[config.mk]
export PLATFORM = ihp-sg13g2
export DESIGN_NAME = junction_sequencer
export DESIGN_NICKNAME = d
export VERILOG_FILES = /design/src/rtl/drive_pkg.sv /design/src/rtl/pulse_edge_counter.sv /design/src/rtl/junction_sequencer.sv
export SDC_FILE = /design/constraint.sdc
export NUM_CORES = 1
export LEC_CHECK = 0
export BUFFER_PORTS_ARGS = -buffer_cell sg13g2_buf_2
export CAP_MARGIN = 25
export CORE_ASPECT_RATIO = 0.9
export CORE_MARGIN = 24
export CORE_UTILIZATION = 55
export CTS_CLUSTER_DIAMETER = 40
export DETAILED_ROUTE_END_ITERATION = 7
export HOLD_SLACK_MARGIN = 0.03
export PLACE_DENSITY_LB_ADDON = 0.12
export SYNTH_ARGS = -nofsm -noshare
export SYNTH_HDL_FRONTEND = slang
export SYNTH_SLANG_ARGS = --single-unit
[constraint.sdc]
create_clock -name clk -period 1.79 [get_ports clk]
set_input_delay 0.4475 -clock clk [delete_from_list [all_inputs] [get_ports clk]]
set_output_delay 0.4475 -clock clk [all_outputs]
set_load 0.01 [all_outputs]
[src/rtl/drive_pkg.sv]
// Shared drive codes: junction direction codes, H-bridge motor codes, speed selects
// and the junction sequencer state encoding.
package drive_pkg;

   localparam logic [2:0] DIR_STRAIGHT = 3'b000;
   localparam logic [2:0] DIR_LEFT     = 3'b001;
   localparam logic [2:0] DIR_RIGHT    = 3'b010;
   localparam logic [2:0] DIR_BACK     = 3'b011;
   localparam logic [2:0] DIR_STOP     = 3'b100;

   localparam logic [1:0] MOT_COAST = 2'b00;
   localparam logic [1:0] MOT_FWD   = 2'b01;
   localparam logic [1:0] MOT_REV   = 2'b10;
   localparam logic [1:0] MOT_BRAKE = 2'b11;

   localparam logic [1:0] SPD_OFF         = 2'b00;
   localparam logic [1:0] SPD_FULL        = 2'b01;
   localparam logic [1:0] SPD_NINETY      = 2'b10;
   localparam logic [1:0] SPD_NINETY_FAST = 2'b11;

   typedef enum logic [2:0] {
      ST_IDLE   = 3'd0,
      ST_CLEAR  = 3'd1,
      ST_ROTATE = 3'd2,
      ST_SETTLE = 3'd3,
      ST_DONE   = 3'd4,
      ST_HALT   = 3'd5
   } seqState_t;

   // STOP and the unused codes 101-111 all end the maneuver in HALT.
   function automatic logic isHaltDir(input logic [2:0] d);
      return d[2];
   endfunction

endpackage

[src/rtl/pulse_edge_counter.sv]
// Encoder pulse counter: 2-flop synchroniser, rising-edge detect and an 8-bit
// saturating count with synchronous clear.
module pulse_edge_counter (
   input  logic       clk,
   input  logic       rst_n,
   input  logic       pulse,
   input  logic       clr,
   input  logic       en,
   output logic [7:0] count
);

   logic       sync1Reg, sync2Reg, prevReg;
   logic [7:0] countReg;

   always_ff @(posedge clk or negedge rst_n) begin
      if (!rst_n) begin
         sync1Reg <= 1'b0;
         sync2Reg <= 1'b0;
         prevReg  <= 1'b0;
         countReg <= 8'd0;
      end else begin
         sync1Reg <= pulse;
         sync2Reg <= sync1Reg;
         prevReg  <= sync2Reg;
         if (clr)
            countReg <= 8'd0;
         else if (en && sync2Reg && !prevReg && countReg != 8'hFF)
            countReg <= countReg + 8'd1;
      end
   end

   assign count = countReg;

endmodule

[src/rtl/junction_sequencer.sv]
// Junction maneuver sequencer: overrides the line-follow drive and runs one
// straight/left/right/back/stop maneuver. JUNCTION_SEQ_TIMEOUT_EN adds the watchdog.
module junction_sequencer
   import drive_pkg::*;
#(
   parameter int PULSES_CLEAR   = 20,
   parameter int PULSES_TURN    = 40,
   parameter int PULSES_BACK    = 80,
   parameter int SETTLE_CYCLES  = 2_500_000,
   parameter int TIMEOUT_CYCLES = 100_000_000
) (
   input  logic       clk,
   input  logic       rst_n,
   input  logic       start,
   input  logic [2:0] dir,
   input  logic       abort,
   input  logic       clear,
   input  logic       shaftPulseL,
   input  logic       shaftPulseR,
   output logic       busy,
   output logic       ovrEn,
   output logic [1:0] motL,
   output logic [1:0] motR,
   output logic [1:0] spdSel,
   output logic       done,
   output logic       timeout,
   output logic       halted
);

   localparam int SETTLE_W = (SETTLE_CYCLES > 1) ? $clog2(SETTLE_CYCLES) : 1;
   localparam logic [SETTLE_W-1:0] SETTLE_LAST = SETTLE_W'(SETTLE_CYCLES - 1);

   seqState_t           stateReg, stateNext;
   logic [2:0]          dirReg;
   logic                haltPendReg, haltSet;
   logic                reachedLReg, reachedRReg;
   logic                clrCnt, counting, wdExpire;
   logic [7:0]          countL, countR, target;
   logic [SETTLE_W-1:0] settleCntReg;

   assign counting = (stateReg == ST_CLEAR) || (stateReg == ST_ROTATE);
   assign target   = (stateReg == ST_CLEAR) ? 8'(PULSES_CLEAR) :
                     (dirReg == DIR_BACK)   ? 8'(PULSES_BACK)  : 8'(PULSES_TURN);

   pulse_edge_counter cntL (
      .clk(clk), .rst_n(rst_n), .pulse(shaftPulseL), .clr(clrCnt), .en(counting), .count(countL)
   );
   pulse_edge_counter cntR (
      .clk(clk), .rst_n(rst_n), .pulse(shaftPulseR), .clr(clrCnt), .en(counting), .count(countR)
   );

`ifdef JUNCTION_SEQ_TIMEOUT_EN
   localparam int WD_W = (TIMEOUT_CYCLES > 1) ? $clog2(TIMEOUT_CYCLES) : 1;
   localparam logic [WD_W-1:0] WD_LAST = WD_W'(TIMEOUT_CYCLES - 1);
   logic [WD_W-1:0] wdCntReg;

   // Runs continuously across CLEAR and ROTATE; restarts every time the FSM leaves them.
   always_ff @(posedge clk or negedge rst_n) begin
      if (!rst_n)
         wdCntReg <= '0;
      else if (!counting)
         wdCntReg <= '0;
      else
         wdCntReg <= wdCntReg + 1'b1;
   end

   assign wdExpire = counting && (wdCntReg == WD_LAST);
`else
   // Watchdog absent; the parameter is still accepted so instantiations stay uniform.
   assign wdExpire = 1'b0 & (TIMEOUT_CYCLES > 0);
`endif

   always_comb begin
      stateNext = stateReg;
      clrCnt    = 1'b0;
      haltSet   = 1'b0;
      case (stateReg)
         ST_IDLE: if (start) begin
            clrCnt    = 1'b1;
            stateNext = isHaltDir(dir) ? ST_SETTLE : ST_CLEAR;
         end
         ST_CLEAR: if (wdExpire) begin
            haltSet   = 1'b1;
            stateNext = ST_SETTLE;
         end else if (reachedLReg && reachedRReg) begin
            clrCnt    = 1'b1;
            stateNext = (dirReg == DIR_STRAIGHT) ? ST_SETTLE : ST_ROTATE;
         end
         ST_ROTATE: if (wdExpire) begin
            haltSet   = 1'b1;
            stateNext = ST_SETTLE;
         end else if (reachedLReg && reachedRReg) begin
            stateNext = ST_SETTLE;
         end
         ST_SETTLE: if (settleCntReg == SETTLE_LAST)
            stateNext = haltPendReg ? ST_HALT : ST_DONE;
         ST_DONE:  stateNext = ST_IDLE;
         ST_HALT:  if (clear) stateNext = ST_IDLE;
         default:  stateNext = ST_IDLE;
      endcase
      if (abort && stateReg != ST_IDLE)
         stateNext = ST_IDLE;
   end

   always_ff @(posedge clk or negedge rst_n) begin
      if (!rst_n) begin
         stateReg     <= ST_IDLE;
         dirReg       <= DIR_STRAIGHT;
         haltPendReg  <= 1'b0;
         reachedLReg  <= 1'b0;
         reachedRReg  <= 1'b0;
         settleCntReg <= '0;
      end else begin
         stateReg <= stateNext;
         if (stateReg == ST_IDLE && start) begin
            dirReg      <= dir;
            haltPendReg <= isHaltDir(dir);
         end else if (haltSet) begin
            haltPendReg <= 1'b1;
         end
         // Registered compare: a wheel brakes one cycle after its count hits target.
         reachedLReg  <= counting && !clrCnt && (countL >= target);
         reachedRReg  <= counting && !clrCnt && (countR >= target);
         settleCntReg <= (stateReg == ST_SETTLE) ? settleCntReg + 1'b1 : '0;
      end
   end

   always_comb begin
      motL   = MOT_COAST;
      motR   = MOT_COAST;
      spdSel = SPD_OFF;
      case (stateReg)
         ST_CLEAR: begin
            motL   = reachedLReg ? MOT_BRAKE : MOT_FWD;
            motR   = reachedRReg ? MOT_BRAKE : MOT_FWD;
            spdSel = SPD_FULL;
         end
         ST_ROTATE: begin
            motL   = reachedLReg ? MOT_BRAKE : ((dirReg == DIR_LEFT) ? MOT_REV : MOT_FWD);
            motR   = reachedRReg ? MOT_BRAKE : ((dirReg == DIR_LEFT) ? MOT_FWD : MOT_REV);
            spdSel = SPD_NINETY_FAST;
         end
         ST_SETTLE, ST_DONE, ST_HALT: begin
            motL = MOT_BRAKE;
            motR = MOT_BRAKE;
         end
         default: ;
      endcase
      if (abort && stateReg != ST_IDLE) begin
         motL   = MOT_BRAKE;
         motR   = MOT_BRAKE;
         spdSel = SPD_OFF;
      end
   end

   assign busy    = (stateReg != ST_IDLE);
   assign ovrEn   = busy;
   assign done    = (stateReg == ST_DONE) && !abort;
   assign timeout = wdExpire && !abort;
   assign halted  = (stateReg == ST_HALT);

endmodule

# ---- After elaboration in Yosys (flattened, before gate mapping)
# Cells that the tools add are included.
# W data, S select, Z words.
dict set report totals {
  ff_bits 53
}
dict set report op_classes {
  n_addsub 3
  eq_ne 15
  reduce_logical 25
  mux 33
  order_cmp 2
}
# operator count
set ops {}
lappend ops {{$mux W8} 4}
lappend ops {{$add A22 B1 Y22 const B} 1}
lappend ops {{$eq A22 B22 Y1 const B} 1}
lappend ops {{$mux W22} 1}
lappend ops {{$mux W2} 10}
lappend ops {{$mux W3} 6}
lappend ops {{$add A8 B1 Y8 const B} 2}
lappend ops {{$ge A8 B7 Y1} 2}
lappend ops {{$ne A8 B8 Y1 const B} 2}
lappend ops {{$pmux W3 S5} 1}
lappend ops {{$mux W7} 2}
lappend ops {{$logic_and A1 B1 Y1} 13}
lappend ops {{$pmux W2 S3} 2}
lappend ops {{$eq A3 B2 Y1 const B} 3}
lappend ops {{$eq A3 B1 Y1 const B} 2}
lappend ops {{$eq A3 B3 Y1 const B} 2}
lappend ops {{$logic_not A3 Y1} 2}
lappend ops {{$ne A3 B1 Y1 const B} 2}
lappend ops {{$ne A3 B3 Y1 const B} 2}
lappend ops {{$mux W1} 5}
lappend ops {{$reduce_and A5 Y1} 1}
lappend ops {{$logic_not A1 Y1} 4}
lappend ops {{$pmux W2 S2} 1}
lappend ops {{$reduce_bool A2 Y1} 2}
lappend ops {{5 further kinds} 5}

# ---- Logic depth before layout (Yosys ltp)
# Gate-level depths: netlist of the first run.
dict set report depth {
  depth_word 7
  mapped_depth 7
  ltp_nobuf 5
}

# ---- Hierarchy
# A second synthesis of the first run with hierarchy kept.
dict set report unflattened {
  hier_cells 324
  hier_area_um2 5069.4
}
# mod area_each_um2 seq_area_each_um2 instances cells_per_inst
set by_module_without_submodules {}
lappend by_module_without_submodules {junction_sequencer 3284.0 1469.7 1 224}
lappend by_module_without_submodules {pulse_edge_counter 892.7 538.9 2 50}

# ---- Least setup slack after synthesis of the first run
# No wires, ideal clock.
dict set report synth_path {
  path_type {input to output}
  start {input abort}
  end {output motR[1]}
  path_buffers 1
  cell_stages 6
  arrival_ns 0.983
  slack_ns 0.359
  path_cell_list {buf_1 nor2_1 nand3_1 a21oi_1 o21ai_1 and2_1}
}
dict set report synth_between {
  elab_chain_len 2
}
# item line_no
set synth_rtl {}
lappend synth_rtl {{start, declared} junction_sequencer.sv:16} ;# input logic abort,
lappend synth_rtl {{$logic_and A1 B1 Y1} junction_sequencer.sv:149} ;# if (abort && stateReg != ST_IDLE) begin
lappend synth_rtl {{$mux W2} junction_sequencer.sv:149}
lappend synth_rtl {{end, declared} junction_sequencer.sv:23} ;# output logic [1:0] motR,
# Every way passes these cells.

# ---- Final worst setup path of the first run
dict set report layout_path {
  start {register stateReg[1]}
  end {output motR[1]}
}
dict set report layout_between {
  elab_chain_len 4
}
# item line_no
set layout_rtl {}
lappend layout_rtl {{start, declared} junction_sequencer.sv:33} ;# seqState_t stateReg, stateNext;
lappend layout_rtl {{start signal, assigned} junction_sequencer.sv:114} ;# stateReg <= stateNext;
lappend layout_rtl {{$eq A3 B3 Y1 / $eq A3 B2 Y1 (equally long branches)} junction_sequencer.sv:132} ;# case (stateReg)
lappend layout_rtl {{$reduce_or A3 Y1} junction_sequencer.sv:132}
lappend layout_rtl {{$pmux W2 S3} junction_sequencer.sv:132}
lappend layout_rtl {{$mux W2 *} junction_sequencer.sv:149}
# Every way passes the cells marked *; elsewhere a longest branch is shown, timed or not.

==> flow_summary.yaml, run 1 <==
global_routing:
  first_global_vias: 2220
  track_usage: 0.05320
  overflow: 0
  grt_pass1_wl_um: 12720
  grt_use_metal3: 0.09193
  grt_use_metal4: 0
  grt.busiest_layer: "Metal2"
  antenna_found_initial: 0
  metal2_usage: 0.1238
  grt_max_degree: 9
route:
  wl_um: 7487
  drt_iter0_drc: 117
  viasPerCell: 6.234
  via_count: 2101
  drc: 0
  drtPass1Iterations: 4
  wl_per_cell_um: 22.22
  antenna_left: 0
synth:
  synth_seq_cells: 52
  syn_area_per_cell_um2: 16.75
  synthFlopType: "dfrbpq_1"
  synth_cell_type_count: 31
  yosysWarnings: 1
  synthCells: 296
  muxShareOfSynthArea: 0.01830
  synth_area_mm2: 0.004959
  synth_comb_area_leader: "simple AND/OR/NAND/NOR gates"
  syn_nets: 306
  synth_compound_area_frac: 0.07206
  yosys.area_share.simple: 0.2748
  synth_xor_area_frac: 0.08782
  ys_seq_area_frac: 0.5137
worst_hold_path:
  hp-class: "flip-flop to flip-flop"
cts:
  cts_max_level: 3
  cts_tree: "built"
  cts_root_buf: "buf_4"
  clockBufferDepth: 2
  numCtsBuffers: 9
  post-cts-setup-buffer-count: 0
  clk_pin_slew_worst_paths_ns: 0.05
  cts.sinks: 52
  hold_buffers: 0
  clkLatencyLatePin_ns: 0.24
  cts_resized: 0
timing:
  relSlewSlack: 0.8420
  tightest_slew_ns: 0.3961
  min_period_ns: 1.610
  hold_violations: 0
  rsz0062_at_grt: "no"
  finClkSkew_ns: 0.004891
  drv_fanout: 0
  setup_viol: 0
  fin_tns_setup_ns: 0
  finalMaxSlewViolations: 0
  finalCritPeriodShare: 0.8994
  fmax_mhz: 621.1
critical_path:
  timing.critical_path.required_ns: 1.34
  crit_path_start_kind: "flip-flop"
  end_kind: "output port"
  arrival_ns: 1.16
  critical_path_class: "flip-flop to output port"
  crit_fanout: 8
finish:
  fin_nets: 345
  syn_to_final_growth_pct: 7.684
  layout_common_cells: "dfrbpq_1, nor2_1, buf_1, nand3_1"
  final_cell_count_no_fill: 337
  num_antenna_cells: 0
  drive_gt1_frac: 0.09792
  layout_commonest_cell: "dfrbpq_1"
pwr:
  power_leakage_nw: 229.3
  powerDensity_mw_per_mm2: 521.5
  ir_worst_vdd_uv: 3244
die:
  core-area_mm2: 0.008680
  taps: 0
  io_pins: 21
  start_util: 0.5713
  dieWidth_um: 148.1
  dieArea_mm2: 0.02045
  die_h_um: 138.1
  rows: 23
place:
  gp_congestion: 0.5120
  hpwl_um: 5671
  io_buffers: 19
  dp.cells: 324
status:
  status: "finished, final reports clean"
flow_run:
  cap_violations: 0
-- metrics by stage --
stage | setup WS (ns) | power [mW] | utilization | cell area (µm²) | hold WS (ns)
floorplan | 0.3592 | 2.174 | - | 4959 | 0.1836
global placement | 0.2817 | 2.366 | 0.5976 | 5187 | 0.1844
detailed placement | 0.2593 | 2.368 | 0.5976 | 5187 | 0.1842
CTS | 0.1821 | 2.801 | 0.6152 | 5340 | 0.1965
global route | 0.03923 | 2.934 | 0.6152 | 5340 | 0.2001
finish | 0.1800 | 2.784 | 0.6152 | 5340 | 0.1949
-- cells by family after synthesis --
logic type             count (synthesis)
other                                  1
AND/OR/NAND/NOR                      149
AO/OA/AOI/OAI                         36
buffers and inverters                 23
flip-flops                            52
XOR/XNOR                              30
multiplexers                           5
-- synth_stat cells, types with 3 or more instances --
cell type  instances  share of area
nand2b_1           4         0.0073
and3_1             3         0.0077
nand4_1           13          0.029
a21o_1             4          0.010
and4_1             4          0.012
nand2_1           18          0.026
nand3_1           21          0.038
a21oi_1           17          0.031
a22oi_1            3         0.0066
xor2_1            19          0.056
mux2_1             5          0.018
and2_1             8          0.015
dfrbpq_1          52           0.51
xnor2_1           11          0.032
nor3_1             5         0.0091
o21ai_1           10          0.018
or2_1              6          0.011
nor2_1            47          0.069
nor4_2             3          0.013
nor4_1             5          0.011
buf_1             11          0.016
nor2b_1            5         0.0091
inv_1             10          0.011
-- routing by layer --
layer / part of all wire / wire, µm
Metal3: 0.50 / 3708
Metal2: 0.50 / 3711
Metal4: 0.0091 / 68
Metal5: 0 / 0
-- power by group --
group | switching, mW | internal, mW
registers | 0.0721 | 1.70
clock network | 0.245 | 0.192
logic | 0.338 | 0.237
-- critical path, stage by stage, from the launching register on --
cell      delay (ns)
dfrbpq_1        0.25
buf_1           0.18
nor2b_1         0.23
nand2_1         0.10
and2_1          0.08
buf_2           0.08
-- worst paths after layout --
path                                      start          endpoint  slack, ns  cells past startpoint
worst max-delay path                stateReg[1]           motR[1]       0.18                      5
worst min-delay path              cntR.sync1Reg     cntR.sync2Reg       0.19                      0
worst max register to register  settleCntReg[0]  settleCntReg[20]       0.42                      5
worst min register to register    cntR.sync1Reg     cntR.sync2Reg       0.19                      0
max in group asynchronous                 rst_n     cntL.count[5]       0.86                      3
min in group asynchronous                 rst_n   settleCntReg[7]       0.43                      1
-- final cells by class --
type	instances	area (µm²)
Fill cell	452	3340
Sequential cell	52	2547
Multi-Input combinational cell	220	2246
Timing Repair Buffer	41	332.0
Clock buffer	9	130.6
Inverter	10	54.43
Clock inverter	4	21.77
Tie cell	1	7.258
-- state kept, by name, summed over array words and instances (netlist names), 3 cells and up --
signal and count:
settleCntReg 22, cntL.count 8, cntR.count 8, dirReg 3
stateReg 3
(Power assumes the default switching activity.)
==> run 2: changes to the inputs <==
--- a/config.mk
+++ b/config.mk
@@ -16,4 +16,5 @@
 export PLACE_DENSITY_LB_ADDON = 0.12
 export SYNTH_ARGS = -nofsm -noshare
 export SYNTH_HDL_FRONTEND = slang
+export SYNTH_HIERARCHICAL = 1
 export SYNTH_SLANG_ARGS = --single-unit
==> flow_summary.yaml, run 2 <==
status:
  status: "finished, final reports clean"
route:
  viasPerCell: 6.177
  antenna_left: 0
  wl_per_cell_um: 21.90
  drc: 0
  drtPass1Iterations: 4
  drt_iter0_drc: 128
  wl_um: 8148
  via_count: 2298
global_routing:
  first_global_vias: 2299
  overflow: 0
  track_usage: 0.05465
  antenna_found_initial: 0
  grt_pass1_wl_um: 13050
  grt_max_degree: 9
critical_path:
  end_kind: "output port"
  crit_path_start_kind: "flip-flop"
  arrival_ns: 1.22
  reg2reg_depth: 6
  crit_fanout: 8
  critical_path_class: "flip-flop to output port"
  timing.critical_path.required_ns: 1.34
synth:
  yosysMostFrequentCell: "nor2_1"
  synth_seq_cells: 52
  synth_common_cells: "nor2_1, dfrbpq_1, inv_1, nor3_1, a21oi_1"
  ys_seq_area_frac: 0.5025
  yosysTopAreaCell: "dfrbpq_1"
  synth_area_mm2: 0.005069
  synthFlopType: "dfrbpq_1"
  syn_nets: 334
  synth_top_area_share: 0.5025
  yosysWarnings: 5
  synth_area_leaders: "dfrbpq_1, nor2_1, xnor2_1"
  syn_area_per_cell_um2: 15.65
  synth_cell_type_count: 31
  synthCells: 324
cts:
  cts.sinks: 52
  cts_root_buf: "buf_4"
  clk_pin_slew_worst_paths_ns: 0.05
  hold_buffers: 0
  cts_tree: "built"
  cts_resized: 0
  cts_max_level: 3
  numCtsBuffers: 9
  clkLatencyLatePin_ns: 0.24
  clockBufferDepth: 2
pwr:
  seqPwrFrac: 0.622
  power_leakage_nw: 222.5
  swShare: 0.2419
  power_switching_mw: 0.6901
  powerDensity_mw_per_mm2: 518.3
  clkPwrFrac: 0.154
  power.share.combinational: 0.224
  ir_worst_vdd_uv: 5280
  internal_power_mw: 2.163
finish:
  multi_input_area_mm2: 0.002288
  drive_gt1_frac: 0.08871
  seq_area_mm2: 0.002547
  layout_common_cells: "nor2_1, dfrbpq_1, buf_1, inv_1, nor3_1"
  num-fill-cells: 463
  postLayoutCellArea_mm2: 0.005505
  num_antenna_cells: 0
  top_register: "settleCntReg"
  fin_nets: 380
  syn_to_final_growth_pct: 8.590
  largest_reg_flops: 22
  layout_commonest_cell: "nor2_1"
timing:
  finalCritPeriodShare: 0.9301
  finClkSkew_ns: 0.006873
  hold_violations: 0
  relSlewSlack: 0.8583
  rsz0062_at_grt: "no"
  tightest_slew_ns: 0.3552
  fmax_mhz: 600.6
  min_period_ns: 1.665
  setup_viol: 0
  fin_tns_setup_ns: 0
  drv_fanout: 0
  finalMaxSlewViolations: 0
place:
  gp_congestion: 0.5353
  hpwl_um: 6261
  io_buffers: 19
  place_area_mm2: 0.005331
die:
  taps: 0
  dieArea_mm2: 0.02075
  rows: 23
  die_h_um: 139.1
  io_pins: 21
  dieWidth_um: 149.2
  core-area_mm2: 0.008764
  start_util: 0.5785
flow_run:
  cap_violations: 0
worst_hold_path:
  min_path_cells: 0
  hp-class: "flip-flop to flip-flop"
==> run 2: worst max-delay path: stages, from the launching register on <==
cell      delay (ns)
dfrbpq_1        0.23
buf_1           0.18
or2_1           0.13
a21oi_1         0.05
o21ai_1         0.12
o21ai_1         0.07
a21oi_1         0.09
buf_2           0.10
==> run 2: kinds of logic (layout without fill, tap and decap cells) <==
kind of cell / after synthesis / in the layout / synth area share
AOI/OAI and AO/OA: 44 / 44 / 0.08624
xor gates and xnor gates: 21 / 21 / 0.06013
other: 1 / 1 / 0.001432
DFF: 52 / 52 / 0.5025
muxes: 2 / 2 / 0.007158
and+or+nand+nor: 168 / 168 / 0.2978
buffers and inverters: 36 / 84 / 0.04474
==> run 2: timing repair <==
item | in CTS | in global routing
setup endpoints to repair | 0 | 1
setup buffers | 0 | 3
hold endpoints to repair | 0 | 0
==> run 2: cell type report <==
type | instances | area share
clock buffers | 9 | 0.02373
clock inverters | 4 | 0.003955
inverters | 23 | 0.02274
multi-input cells | 235 | 0.4156
flip-flops and latches | 52 | 0.4628
tie cells | 1 | 0.001318
repair buffers | 48 | 0.06987
==> run 2: through the flow <==
| stage | hold WS (ns) | total power, mW | utilization | setup slack, ns | cells |
|---|---|---|---|---|---|
| detailed placement | 0.1868 | 2.415 | 0.6083 | 0.3455 | 356 |
| finish | 0.1978 | 2.853 | 0.6282 | 0.1251 | 372 |
| floorplan | 0.1836 | 2.193 | - | 0.5376 | 324 |
| global placement | 0.1858 | 2.410 | 0.6083 | 0.4126 | 356 |
| global route | 0.2026 | 2.988 | 0.6282 | 0.01511 | 372 |
| CTS | 0.1994 | 2.852 | 0.6257 | 0.09752 | 369 |
==> run 2: power groups by stage <==
stage               combinational [mW]  sequential [mW]  clock (mW)
floorplan                        0.415             1.78           0
global placement                 0.619             1.79           0
detailed placement               0.621             1.79           0
CTS                              0.627             1.77       0.454
global route                     0.708             1.78       0.497
finish                           0.639             1.77       0.440
==> run 2: final timing paths <==
| path | slack, ns | end | start |
|---|---|---|---|
| max | 0.13 | motL[1] | stateReg[0] |
| max reg2reg | 0.34 | cntR/count[3] | stateReg[1] |
| min in group asynchronous | 0.45 | settleCntReg[6] | rst_n |
| max in group asynchronous | 0.92 | cntL/count[5] | rst_n |
| min | 0.20 | cntL/sync2Reg | cntL/sync1Reg |
| min reg2reg | 0.20 | cntL/sync2Reg | cntL/sync1Reg |
==> run 2: layer usage <==
layer,vias up,track usage,wire [µm]
Metal2,1024,0.1213,3921
Metal1,1231,-,-
Metal3,43,0.09852,4066
Metal4,0,0.0004380,160
Metal5,-,0,0
==> run 3: changes to the inputs <==
--- a/config.mk
+++ b/config.mk
@@ -5,6 +5,7 @@
 export SDC_FILE = /design/constraint.sdc
 export NUM_CORES = 1
 export LEC_CHECK = 0
+export ABC_AREA = 1
 export BUFFER_PORTS_ARGS = -buffer_cell sg13g2_buf_2
 export CAP_MARGIN = 25
 export CORE_ASPECT_RATIO = 0.9
@@ -18,3 +19,4 @@
 export SYNTH_HDL_FRONTEND = slang
 export SYNTH_HIERARCHICAL = 1
 export SYNTH_SLANG_ARGS = --single-unit
+export TNS_END_PERCENT = 50
==> constraint.sdc (replaced) <==
create_clock -name clk -period 1.9 [get_ports clk]
set_input_delay 0.475 -clock clk [delete_from_list [all_inputs] [get_ports clk]]
set_output_delay 0.475 -clock clk [all_outputs]
set_load 0.01 [all_outputs]
==> flow_summary.yaml, run 3 <==
status:
  status: "finished, final reports clean"
synth:
  syn_area_per_cell_um2: 14.48
  yosysWarnings: 5
  synth_xor_area_frac: 0
  synth_area_leaders: "dfrbpq_1, nand2_1, nor2_1"
  yosysMostFrequentCell: "nand2_1"
  muxShareOfSynthArea: 0.007372
  ys_seq_area_frac: 0.5175
  yosys.area_share.simple: 0.3494
  synth_common_cells: "nand2_1, dfrbpq_1, nor2_1"
  syn_nets: 350
  synth_top_area_share: 0.5175
  synthCells: 340
  yosysTopAreaCell: "dfrbpq_1"
  synth_cell_type_count: 26
  synth_compound_area_frac: 0.06373
  synth_area_mm2: 0.004922
  synth_seq_cells: 52
  synthFlopType: "dfrbpq_1"
  synth_comb_area_leader: "simple AND/OR/NAND/NOR gates"
global_routing:
  antenna_found_initial: 0
  grt_pass1_wl_um: 12790
  grt_use_metal3: 0.09622
  track_usage: 0.05388
  metal2_usage: 0.1203
  grt_max_degree: 9
  first_global_vias: 2265
  grt_use_metal4: 0.001108
  overflow: 0
  grt.busiest_layer: "Metal2"
timing:
  setup_ws_ns: 0.1679
  min_period_ns: 1.732
  tightest_slew_ns: 0.2741
  whs_ns: 0.1999
  fin_tns_setup_ns: 0
  finClkSkew_ns: 0.006855
  hold_violations: 0
  fmax_mhz: 577.3
  setup_viol: 0
  drv_fanout: 0
  rsz0062_at_grt: "no"
  relSlewSlack: 0.8907
  finalCritPeriodShare: 0.9117
  finalMaxSlewViolations: 0
place:
  dp.cells: 374
  gp_congestion: 0.5224
  place_area_mm2: 0.005204
  io_buffers: 19
  dp_slack_ns: 0.2828
  hpwl_um: 5841
finish:
  postLayoutCellArea_mm2: 0.005360
  layout_common_cells: "nand2_1, inv_1, dfrbpq_1, nor2_1, nor3_1"
  seq_area_mm2: 0.002547
  num-fill-cells: 459
  top_register: "settleCntReg"
  largest_reg_flops: 22
  num_antenna_cells: 0
  drive_gt1_frac: 0.1137
  syn_to_final_growth_pct: 8.883
  layout_commonest_cell: "nand2_1"
  multi_input_area_mm2: 0.002074
  final_cell_count_no_fill: 387
  fin_util: 0.6205
  fin_nets: 395
die:
  io_pins: 21
  core-area_mm2: 0.008638
  die_h_um: 137.8
  rows: 23
  dieWidth_um: 147.7
  dieArea_mm2: 0.02035
  taps: 0
  start_util: 0.5698
cts:
  numCtsBuffers: 9
  cts_tree: "built"
  clk_pin_slew_worst_paths_ns: 0.05
  clockBufferDepth: 2
  cts_root_buf: "buf_4"
  post-cts-setup-buffer-count: 0
  clkLatencyLatePin_ns: 0.23
  cts_max_level: 3
  cts.sinks: 52
route:
  viasPerCell: 5.953
  wl_per_cell_um: 19.97
  drt_iter0_drc: 124
  wl_um: 7728
  via_count: 2304
  drc: 0
  drtPass1Iterations: 4
  antenna_left: 0
critical_path:
  crit_fanout: 6
  r2r_slack_ns: 0.27
  cp_cell_sequence: "nor2_1, inv_1, nor2_1, nor2_1, inv_1, a22oi_1, nand2_1, buf_2"
  crit_path_start_kind: "flip-flop"
  critPathSlowestCell: "dfrbpq_1"
  timing.critical_path.required_ns: 1.42
  arrival_ns: 1.26
  end_kind: "output port"
  crit_path_frequent_cell: "nor2_1"
  slowest_delay_ns: 0.21
  critical_path_class: "flip-flop to output port"
pwr:
  ir_worst_vdd_uv: 2972
  power_leakage_nw: 224.5
  powerDensity_mw_per_mm2: 558.8
  p_total_mw: 2.995
flow_run:
  cap_violations: 0
worst_hold_path:
  hp-class: "flip-flop to flip-flop"
run 3: cell count changes after synthesis, moves of 14 or more:
cell,before,now
nand2_1,19,55
inv_1,23,48
nand3_1,9,23
xnor2_1,18,0
run 3: logic make-up after synthesis:
| group | after synthesis |
|---|---|
| AO/OA/AOI/OAI | 32 |
| buffers and inverters | 53 |
| flip-flops | 52 |
| multiplexers | 2 |
| other | 1 |
| AND/OR/NAND/NOR | 200 |
run 3: final timing paths:
path                            startpoint                to  cells after the start
max                            stateReg[0]           motR[1]                      8
min reg2reg                  cntR/sync1Reg     cntR/sync2Reg                      0
min in group asynchronous            rst_n     cntL/count[2]                      1
max in group asynchronous            rst_n  settleCntReg[18]                      3
min                          cntR/sync1Reg     cntR/sync2Reg                      0
max reg2reg                settleCntReg[0]  settleCntReg[21]                      9
run 3: worst max-delay path: cells and delay by family (launching register included):
| kind | cells | cell delay, ns |
|---|---|---|
| compound gates | 1 | 0.09 |
| simple gates | 4 | 0.44 |
| buf+inv | 3 | 0.30 |
| flops | 1 | 0.21 |
run 3: per-layer routing:
metal | share of wire | wire, µm
Metal5 | 0 | 0
Metal3 | 0.51 | 3939
Metal2 | 0.47 | 3651
Metal4 | 0.018 | 137
run 3: final cells by class:
class | instances | area share
clock buffer | 9 | 0.02437
clock inverter | 4 | 0.004062
inverter | 50 | 0.05146
multi-input combinational | 234 | 0.3869
sequential | 52 | 0.4753
tie | 1 | 0.001354
timing repair buffer | 37 | 0.05653
run 3: what timing repair did:
item                                    CTS  global route
hold buffers                              0             0
resized for setup                         0             1
endpoints found under the setup margin    0             2
run 3: report_power, final:
group / internal [mW] / total [mW] / switching (mW)
Combinational: 0.302 / 0.820 / 0.518
Sequential: 1.67 / 1.75 / 0.0885
Clock: 0.181 / 0.420 / 0.238
Total: 2.15 / 2.99 / 0.845
